==> config.mk <==
export PLATFORM = ihp-sg13g2
export DESIGN_NAME = pcf8591_txn_scheduler
export DESIGN_NICKNAME = d
export VERILOG_FILES = /design/src/rtl/pcf8591_pkg.sv /design/src/rtl/pcf8591_txn_scheduler.sv
export SDC_FILE = /design/constraint.sdc
export NUM_CORES = 1
export LEC_CHECK = 0
export BUFFER_PORTS_ARGS = -buffer_cell sg13g2_buf_2
export CORE_MARGIN = 30
export CORE_UTILIZATION = 50
export CTS_BUF_LIST = sg13g2_buf_4
export CTS_CLUSTER_SIZE = 8
export DETAILED_ROUTE_END_ITERATION = 8
export PLACE_DENSITY_LB_ADDON = 0.05
export REMOVE_ABC_BUFFERS = 1
export SLEW_MARGIN = 10
export SYNTH_ARGS = -nofsm -noshare
export SYNTH_HDL_FRONTEND = slang
export SYNTH_SLANG_ARGS = --single-unit
==> constraint.sdc <==
create_clock -name clk -period 2.6 [get_ports clk]
set_clock_uncertainty 0.05 [all_clocks]
set_input_delay 0 -clock clk [delete_from_list [all_inputs] [get_ports clk]]
set_output_delay 0 -clock clk [all_outputs]
set_load 0.03 [all_outputs]
==> src/rtl/pcf8591_pkg.sv <==
// Shared encodings for the PCF8591 transaction scheduler: byte-engine opcodes,
// FSM states and the default device address / control byte.
package pcf8591_pkg;

    localparam logic [6:0] DEV_ADDR_DEFAULT  = 7'h48;
    localparam logic [7:0] CTRL_BASE_DEFAULT = 8'h40;

    typedef enum logic [1:0] {
        OP_START = 2'd0,
        OP_WRITE = 2'd1,
        OP_READ  = 2'd2,
        OP_STOP  = 2'd3
    } cmd_op_e;

    typedef enum logic [3:0] {
        S_IDLE,
        S_START,
        S_WADDR,
        S_WCTRL,
        S_WDATA,
        S_RSTART,
        S_RADDR,
        S_READ_ACK,
        S_READ_NACK,
        S_STOP,
        S_DONE
    } state_e;

    // DAC and ADC share the START/address/control prefix and diverge after the control byte.
    function automatic state_e next_step(input state_e s, input logic is_adc);
        case (s)
            S_START:     return S_WADDR;
            S_WADDR:     return S_WCTRL;
            S_WCTRL:     return is_adc ? S_RSTART : S_WDATA;
            S_WDATA:     return S_STOP;
            S_RSTART:    return S_RADDR;
            S_RADDR:     return S_READ_ACK;
            S_READ_ACK:  return S_READ_NACK;
            S_READ_NACK: return S_STOP;
            S_STOP:      return S_DONE;
            default:     return S_IDLE;
        endcase
    endfunction

endpackage

==> src/rtl/pcf8591_txn_scheduler.sv <==
// Round-robin scheduler turning DAC-update / ADC-sample requests into byte commands
// for an external i2c_byte_engine; one command outstanding at a time.
module pcf8591_txn_scheduler
    import pcf8591_pkg::*;
#(
    parameter logic [6:0] DEV_ADDR  = DEV_ADDR_DEFAULT,
    parameter logic [7:0] CTRL_BASE = CTRL_BASE_DEFAULT
) (
    input  logic       clk,
    input  logic       rst_n,
    input  logic       dac_req,
    input  logic [7:0] dac_value,
    input  logic       adc_req,
    input  logic [1:0] adc_ch,
    output logic       dac_done,
    output logic       adc_valid,
    output logic [7:0] adc_data,
    output logic [1:0] adc_ch_out,
    output logic       err,
    output logic       busy,
    output logic       cmd_valid,
    input  logic       cmd_ready,
    output logic [1:0] cmd_op,
    output logic [7:0] cmd_wdata,
    output logic       cmd_mack,
    input  logic       rsp_valid,
    input  logic [7:0] rsp_rdata,
    input  logic       rsp_nack
);

    state_e     state, state_n;
    logic       waiting, waiting_n;
    logic       abort, abort_n;
    logic       is_adc;
    logic       last_adc;
    logic       dac_pend, adc_pend;
    logic [7:0] dac_val_r;
    logic [1:0] adc_ch_r;
    logic [7:0] txn_byte;
    logic [1:0] txn_ch;
    logic [7:0] result_r;
    logic       grant_dac, grant_adc;
    logic       is_write;
    logic       take_result;
    logic       commit_adc;

    always_ff @(posedge clk) begin
        if (!rst_n) begin
            state      <= S_IDLE;
            waiting    <= 1'b0;
            abort      <= 1'b0;
            is_adc     <= 1'b0;
            last_adc   <= 1'b1;
            dac_pend   <= 1'b0;
            adc_pend   <= 1'b0;
            dac_val_r  <= '0;
            adc_ch_r   <= '0;
            txn_byte   <= '0;
            txn_ch     <= '0;
            result_r   <= '0;
            adc_data   <= '0;
            adc_ch_out <= '0;
        end else begin
            state   <= state_n;
            waiting <= waiting_n;
            abort   <= abort_n;
            // A request arriving on the grant cycle re-arms the flag being cleared.
            dac_pend <= dac_req | (dac_pend & ~grant_dac);
            adc_pend <= adc_req | (adc_pend & ~grant_adc);
            if (dac_req) dac_val_r <= dac_value;
            if (adc_req) adc_ch_r  <= adc_ch;
            // Snapshot the payload at grant so later requests cannot disturb cmd_* mid-flight.
            if (grant_dac || grant_adc) begin
                is_adc   <= grant_adc;
                last_adc <= grant_adc;
                txn_byte <= grant_adc ? (CTRL_BASE | {6'b0, adc_ch_r}) : dac_val_r;
                txn_ch   <= adc_ch_r;
            end
            if (take_result) result_r <= rsp_rdata;
            if (commit_adc) begin
                adc_data   <= result_r;
                adc_ch_out <= txn_ch;
            end
        end
    end

    always_comb begin
        state_n     = state;
        waiting_n   = waiting;
        abort_n     = abort;
        grant_dac   = 1'b0;
        grant_adc   = 1'b0;
        take_result = 1'b0;
        commit_adc  = 1'b0;
        cmd_valid   = 1'b0;
        cmd_op      = OP_START;
        cmd_wdata   = '0;
        cmd_mack    = 1'b0;
        dac_done    = 1'b0;
        adc_valid   = 1'b0;
        err         = 1'b0;
        busy        = (state != S_IDLE);
        is_write    = (state == S_WADDR) || (state == S_WCTRL) ||
                      (state == S_WDATA) || (state == S_RADDR);

        case (state)
            S_IDLE: begin
                if (dac_pend && (!adc_pend || last_adc)) grant_dac = 1'b1;
                else if (adc_pend)                       grant_adc = 1'b1;
                if (grant_dac || grant_adc) begin
                    state_n   = S_START;
                    waiting_n = 1'b0;
                    abort_n   = 1'b0;
                end
            end
            S_DONE: begin
                dac_done = !is_adc;
                adc_valid = is_adc;
                err       = abort;
                state_n   = S_IDLE;
            end
            default: begin
                if (!waiting) begin
                    cmd_valid = 1'b1;
                    case (state)
                        S_WADDR:     begin cmd_op = OP_WRITE; cmd_wdata = {DEV_ADDR, 1'b0}; end
                        S_WCTRL:     begin cmd_op = OP_WRITE; cmd_wdata = is_adc ? txn_byte : CTRL_BASE; end
                        S_WDATA:     begin cmd_op = OP_WRITE; cmd_wdata = txn_byte; end
                        S_RADDR:     begin cmd_op = OP_WRITE; cmd_wdata = {DEV_ADDR, 1'b1}; end
                        S_READ_ACK:  begin cmd_op = OP_READ;  cmd_mack  = 1'b1; end
                        S_READ_NACK: begin cmd_op = OP_READ;  cmd_mack  = 1'b0; end
                        S_STOP:      cmd_op = OP_STOP;
                        default:     cmd_op = OP_START;
                    endcase
                    if (cmd_ready) waiting_n = 1'b1;
                end else if (rsp_valid) begin
                    waiting_n = 1'b0;
                    if (state == S_STOP) begin
                        state_n    = S_DONE;
                        commit_adc = is_adc && !abort;
                    end else if (is_write && rsp_nack) begin
                        abort_n = 1'b1;
                        state_n = S_STOP;
                    end else begin
                        state_n = next_step(state, is_adc);
                    end
                    // Only the second, NACKed read carries the fresh conversion.
                    take_result = (state == S_READ_NACK);
                end
            end
        endcase
    end

endmodule

After elaboration in Yosys (flattened, before gate mapping)
Index checks and enable logic that the tools add are counted.
{"block": "word_totals", "out_inout_bits": 26, "regBits": 48}
{"block": "op_classes", "eq_ne": 12, "n_reduce_logical": 26, "bitwise": 7, "mux": 48}
{"operator": "$mux W8", "n": 4}
{"operator": "$pmux W8 S4", "n": 1}
{"operator": "$mux W1", "n": 31}
{"operator": "$pmux W4 S7", "n": 1}
{"operator": "$mux W4", "n": 5}
{"operator": "$eq A4 B3 Y1 const B", "n": 4}
{"operator": "$eq A4 B4 Y1 const B", "n": 3}
{"operator": "$eq A4 B2 Y1 const B", "n": 2}
{"operator": "$pmux W4 S2", "n": 1}
{"operator": "$logic_or A1 B1 Y1", "n": 6}
{"operator": "$pmux W2 S3", "n": 1}
{"operator": "$reduce_and A6 Y1", "n": 1}
{"operator": "$reduce_bool A2 Y1", "n": 3}
{"operator": "$reduce_bool A3 Y1", "n": 2}
{"operator": "$reduce_or A2 Y1", "n": 3}
{"operator": "$eq A4 B1 Y1 const B", "n": 1}
{"operator": "$logic_not A4 Y1", "n": 1}
{"operator": "$mux W2", "n": 2}
{"operator": "$pmux W1 S2", "n": 2}
{"operator": "$reduce_bool A4 Y1", "n": 1}
{"operator": "$reduce_or A4 Y1", "n": 1}
{"operator": "$logic_and A1 B1 Y1", "n": 3}
{"operator": "$logic_not A1 Y1", "n": 3}
{"operator": "$not A1 Y1", "n": 3}
{"operator": "6 further kinds", "n": 8}

Logic depth before layout (Yosys ltp)
Gate-level depths: netlist of the first run.
{"block": "depth", "word_depth": 10, "ltp_mapped": 7}

Worst setup path after synthesis of the first run
Ideal clock, no wire load.
{"block": "synth_timing", "kind": "flip-flop to flip-flop", "from": "reg state[0]", "to": "reg state[0]", "path_slack_ns": 1.452, "arrival_time_ns": 0.976, "setup_time_ns": 0.122, "path_stages_with_launch": 6, "t_required_ns": 2.428, "n_path_buf": 1, "path_cell_list": "dfrbpq_1 > buf_8 > nor4_2 > inv_2 > o21ai_1 > mux2_1"}
{"block": "synth_between", "elab_chain_len": 10}
{"element": "start, declared", "line_no": "pcf8591_txn_scheduler.sv:31", "source": "state_e state, state_n;"}
{"element": "start signal, assigned", "line_no": "pcf8591_txn_scheduler.sv:64", "source": "state <= state_n;"}
{"element": "branches (longest 10 deep; another with $pmux W4 S7)"}
Parallel ways; which one is timed is not known. The select of a mux whose other input is x is not followed.
A chain may end at the register's enable or synchronous reset.

Worst setup path in the final report of the first run
{"block": "layout_timing", "from": "reg state[3]", "to": "reg waiting"}
{"block": "layout_between", "elab_chain_len": 3}
{"element": "$logic_not A4 Y1 or $eq A4 B4 Y1 (tied branches)", "line_no": "pcf8591_txn_scheduler.sv:106", "source": "case (state)"}
{"element": "$ne A2 B2 Y1 (no line) or $not A1 Y1 (tied branches)"}
{"element": "$reduce_and A2 Y1 (no line)"}
{"element": "end signal, assigned", "line_no": "pcf8591_txn_scheduler.sv:65", "source": "waiting <= waiting_n;"}
{"element": "end, declared", "line_no": "pcf8591_txn_scheduler.sv:32", "source": "logic waiting, waiting_n;"}
Parallel ways exist; a longest one is shown, timed or not.

==> results of run 1 <==
-- through the flow --
step / hold slack [ns] / setup slack [ns] / cells / power (mW)
after floorplan: 0.0154 / 0.943 / 313 / 1.43
after global placement: 0.0992 / 1.12 / 385 / 1.59
after detailed placement: 0.0966 / 1.08 / 385 / 1.59
after CTS: 0.0304 / 0.987 / 422 / 1.90
after global routing: 0.0401 / 0.845 / 422 / 1.98
final: 0.0367 / 0.977 / 422 / 1.90
-- kinds of logic (layout without fill, tap and decap cells) --
family | Yosys count | in the layout | share of synthesized area, %
mux | 12 | 12 | 4.72
other cells | 1 | 48 | 0.157
buf+inv | 27 | 116 | 4.91
flops | 48 | 48 | 50.9
compound gates | 63 | 63 | 13.3
xor+xnor | 1 | 1 | 0.314
simple gates | 134 | 134 | 25.7
-- what timing repair did --
item,in CTS,in global routing
endpoints found under the hold margin,24,0
setup endpoints to repair,0,0
hold buffers,28,0
-- per-layer routing --
metal	vias to the layer above	share of wire [%]	global-route usage (%)
Metal3	37	41	8.07
Metal2	1021	58	15.3
Metal5	-	0	0
Metal4	0	1.2	0
Metal1	1224	-	-
-- final timing paths --
| path | startpoint | to | cells after the start |
|---|---|---|---|
| setup / recovery | state[3] | waiting | 7 |
| hold / removal | dac_req | dac_val_r[4] | 4 |
| setup reg to reg | state[3] | waiting | 7 |
| hold reg to reg | result_r[0] | adc_data[0] | 2 |
-- power by group through the flow --
stage	registers [mW]	logic, mW	clock network [mW]
after floorplan	1.13	0.304	0
after global placement	1.12	0.474	0
after detailed placement	1.12	0.475	0
after CTS	1.10	0.505	0.295
after global routing	1.11	0.553	0.319
final	1.10	0.505	0.288
-- flip-flops by register name (all words and copies together), names as in the netlist --
signal      flops
dac_val_r       8
dac_pend        1
adc_data        8
abort           1
waiting         1
adc_ch_r        2
state           4
txn_byte        8
adc_ch_out      2
last_adc        1
result_r        8
adc_pend        1
txn_ch          2
is_adc          1
-- layout make-up --
class,count,share of cell area (%)
inverters,7,0.668
repair buffers,100,17.9
tie cells,48,5.83
clock buffers,9,2.19
flip-flops and latches,48,39.4
multi-input cells,210,34.0
-- layout by cell type (no fill, tap or decap), drive strengths merged, types with 9 or more instances in the layout --
cell type	instances
buf	81
dfrbpq	48
tiehi	48
a21oi	39
nand2b	32
nand2	32
dlygate4sd3	28
and2	18
nor2	15
mux2	12
o21ai	9
nand3	9
-- worst max-delay path, cell delays in order (launching register included) --
cell and delay (ns):
dfrbpq_1 0.24, buf_1 0.15, nor4_2 0.23, buf_1 0.22
nor2_1 0.06, o21ai_1 0.10, a21oi_1 0.07, dlygate4sd3_1 0.38
==> metrics.txt, run 1 <==
Post-layout nets=449; Psw=between 400 and 500 uW; clock tree buffer depth=2; area of the die=24,400 sq um; largest net degree at the start of global routing=9; IO Pins=51; Multi-input gate area=roughly 2000 sq um; YS warnings=1; ys flop type=dfrbpq_1; switching share of power=25.4%; Reg power frac=between 50% and 60%; CP Launch Type=flip-flop; logic gate share of total power=26.6%; Layout area overhead=29.4%; Metal4 WL=115 microns; number of global-route vias before repair=2,374; Placement Cell Area=around 5400 sq um; Max VDD drop=0.00244 V; Cell Pwr Density=318 nW/um^2; Synth cell types=32; hold crit path type=input port to flip-flop; Metal2 Routed Length=5680 microns; Clock power frac=15.2%; final hold viol count=0; layout cell share with drive strength beyond 1=around 15%; worst-skew pair later-pin latency=0.24 ns; total congestion overflow=0; Design Area, Final=5970 sq um; DR vias/cell=between 5 and 6; Die W=156 microns; max-fanout violation count=0; r2r setup slk=just under 1 ns; fin. max-slew vios=0; final WL=9740 microns; unrepaired setup endpoints after global routing=false; DR pass1 iterations=4; Num CTS Buffers=9; initial antenna violation count=0; Core Area=around 9000 sq um; fillers=456; DR WL/cell=23.1 microns; gr usage total=5.63%; clock net sink count=48; Initial DRC Count=139; Buffers on Ports=50; Synth top cells by count=dfrbpq_1, a21oi_1, nand2b_1; syn_area_per_cell=16.1 sq um; Setup Total Neg Slack=0 ns; # Max-Cap Violations=0; slew margin rel.=roughly four fifths; CTS tree=done; WP data arrival=approximately 1.7 ns; WS Path Type=flip-flop to flip-flop; Final Util=66.2%; Reg clk slew, reported paths=0.05 ns; Routability Congestion=0.486; top cells by area, synth=dfrbpq_1, a21oi_1, nand2b_1; DRC=0; ant diodes=0; Synth top area share=50.9%; CP max FO=7; via count=2,282; die height=156 microns; dpl hpwl=7320 microns; register area share after synthesis=50.9%; Root Buffer=buf_4; outcome=finished, final reports clean; min cycle time layout=1.62 ns; Seq. cell area=around 2400 sq um; fmax=a little over 0.6 GHz; Cell Rows=25; Synth Cell Area=4620 sq um; Tcrit/Tclk final=62.4%; initial core utilization=51.2%; Metal3 Wirelength=approximately 4000 microns; final setup vio count=0; Synth Instances=~290; final antenna-violating net count=0; Seq cells post-synth=48; Leakage Power=223 nW; top-count cell post-synth=dfrbpq_1; Post-CTS Setup Inserts=0; worst path required time=2.67 ns; Tapcells=0; H-tree depth=3; # resized after CTS=0; CP Capture Type=flip-flop; Internal Power=1.42 mW; leading area contributor after synthesis=dfrbpq_1; Worst Max-Slew Pin Slew=0.515 ns; first-pass GRT wire length=15,300 microns
Power figures use the tool's default switching activity.
==> run 2: changes to the inputs <==
==> constraint.sdc (replaced) <==
create_clock -name clk -period 1.3 [get_ports clk]
set_clock_uncertainty 0.05 [all_clocks]
set_input_delay 0 -clock clk [delete_from_list [all_inputs] [get_ports clk]]
set_output_delay 0 -clock clk [all_outputs]
set_load 0.03 [all_outputs]
==> metrics.txt, run 2 (synthesis results as in run 1) <==
first-pass GRT wire length=15,500 microns; Tcrit/Tclk final=97.8%; Initial DRC Count=135; clock tree buffer depth=2; WP data arrival=around 1.3 ns; IO Pins=51; CP Capture Type=flip-flop; most used cell along the critical path=dlygate4sd3_1; CP delay by family, top=buffers and inverters; dpl hpwl=7340 microns; CTS tree=done; final setup vio count=0; initial core utilization=~51%; crit path launch=dac_req; Crit path depth=6; gr usage total=5.63%; initial antenna violation count=0; DR WL/cell=22.8 microns; slew margin rel.=around 87%; H-tree depth=3; Routability Congestion=just under 0.5; Layout area overhead=34.4%; number of global-route vias before repair=2,481; Setup Total Neg Slack=0 ns; Cell Rows=25; reg2reg end=adc_data[7]; worst-skew pair later-pin latency=0.22 ns; Metal2 Routed Length=5550 microns; Leakage Power=between 200 and 250 nW; Buffers on Ports=50; hold crit path type=input port to flip-flop; Die W=156 microns; r2r setup slk=0.10 ns; DR vias/cell=5.34; area of the die=roughly 24,000 sq um; fmax=0.787 GHz; CP max-delay cell=dlygate4sd3_1; WS Path Type=input port to flip-flop; worst-path cell chain=dlygate4sd3_1 -> buf_4 -> nand2_1 -> dlygate4sd3_1 -> a21oi_1 -> dlygate4sd3_1; worst path required time=1.35 ns; cells on worst reg2reg path=6; outcome=finished, final reports clean; CP max FO=8; Reg clk slew, reported paths=0.05 ns; ant diodes=0; Worst Max-Slew Pin Slew=0.336 ns; Cell Pwr Density=628 nW/um^2; Root Buffer=buf_4; final antenna-violating net count=0; Num CTS Buffers=9; # Max-Cap Violations=0; Critical Path Sink=dac_val_r[2]; min cycle time layout=1.27 ns; fin. max-slew vios=0; Tapcells=0; commonest non-fill, non-tap cells in the layout=buf_2, tiehi, dfrbpq_1; total congestion overflow=0; final hold viol count=0; DRC=0; Metal4 WL=307 microns; Metal3 Wirelength=3950 microns; via count=2,300; clock net sink count=48; Placement Cell Area=5430 sq um; Design Area, Final=between 6000 and 7000 sq um; largest net degree at the start of global routing=9; Buffers & Inverters on Critical Path=4; Core Area=roughly 9000 sq um; die height=156 microns; most common cell after layout, fill and taps aside=buf_2; final WL=9840 microns; max-fanout violation count=0; DR pass1 iterations=4; CP Launch Type=input port; layout cell share with drive strength beyond 1=20.0%; crit-path max cell delay=around 0.38 ns; Max VDD drop=0.00599 V; Post-layout nets=roughly 460; r2r startpoint=state[3]
run 2: cell types whose count changed in the layout (fill, tap and decap cells not counted), moves of 2 or more:
cell,delta
buf_2,+2
dfrbpq_2,+3
dlygate4sd3_1,+2
nor2b_1,-4
nand2_2,+3
nand2_1,-3
a21oi_1,-2
nor2b_2,+4
dfrbpq_1,-3
a21oi_2,+2
buf_4,+5
buf_8,+4
buf_1,-4
run 2: final cells by class:
| type | count | area, sq um |
|---|---|---|
| Tie cell | 48 | 348 |
| Timing Repair Buffer | 109 | 1260 |
| Sequential cell | 48 | 2360 |
| Inverter | 7 | 39.9 |
| Multi-Input combinational cell | 210 | 2070 |
| Fill cell | 444 | 2820 |
| Clock buffer | 9 | 131 |
run 2: how the worst min path moves through the flow:
| stage | depth (start not counted) | to | startpoint |
|---|---|---|---|
| finish | 5 | abort | rsp_nack |
| global route | 5 | abort | rsp_nack |
| CTS | 5 | abort | rsp_nack |
| detailed placement | 2 | last_adc | rst_n |
| global placement | 2 | last_adc | rst_n |
| floorplan | 1 | last_adc | rst_n |
run 2: metal layers:
layer | global-route usage [%] | part of all wire, %
Metal2 | 14.9 | 56
Metal3 | 8.27 | 40
Metal4 | 0.150 | 3.1
Metal5 | 0 | 0.27
run 2: tightest hold or removal path: stages:
cell and delay, ns:
buf_2 0.07, inv_1 0.06, nor3_1 0.05, o21ai_1 0.05
a221oi_1 0.06
run 2: repair_timing:
item / in CTS / in global routing
cloned: 0 / 0
hold buffers: 30 / 0
pin swaps: 0 / 4
gates resized for setup: 9 / 23
endpoints found under the setup margin: 9 / 20
endpoints found under the hold margin: 22 / 0
setup buffers: 0 / 1
run 2: stage by stage:
stage | worst slack (ns) | hold slack, ns | utilization, % | cells | total power [mW]
final | 0.0288 | 0.0509 | 68.7 | 431 | 3.90
after global routing | -0.0344 | 0.0687 | 68.7 | 431 | 4.07
after CTS | 0.0230 | 0.0369 | 67.3 | 430 | 3.83
after detailed placement | 0.0754 | 0.116 | 60.2 | 391 | 3.20
after global placement | 0.0688 | 0.112 | 60.2 | 391 | 3.19
after floorplan | -0.357 | 0.0154 | - | 313 | 2.87
run 2: where the power goes:
part	switching (mW)	total (mW)	internal, mW
logic	0.587	1.12	0.531
clock network	0.301	0.556	0.255
registers	0.0790	2.22	2.14
total	0.967	3.90	2.93
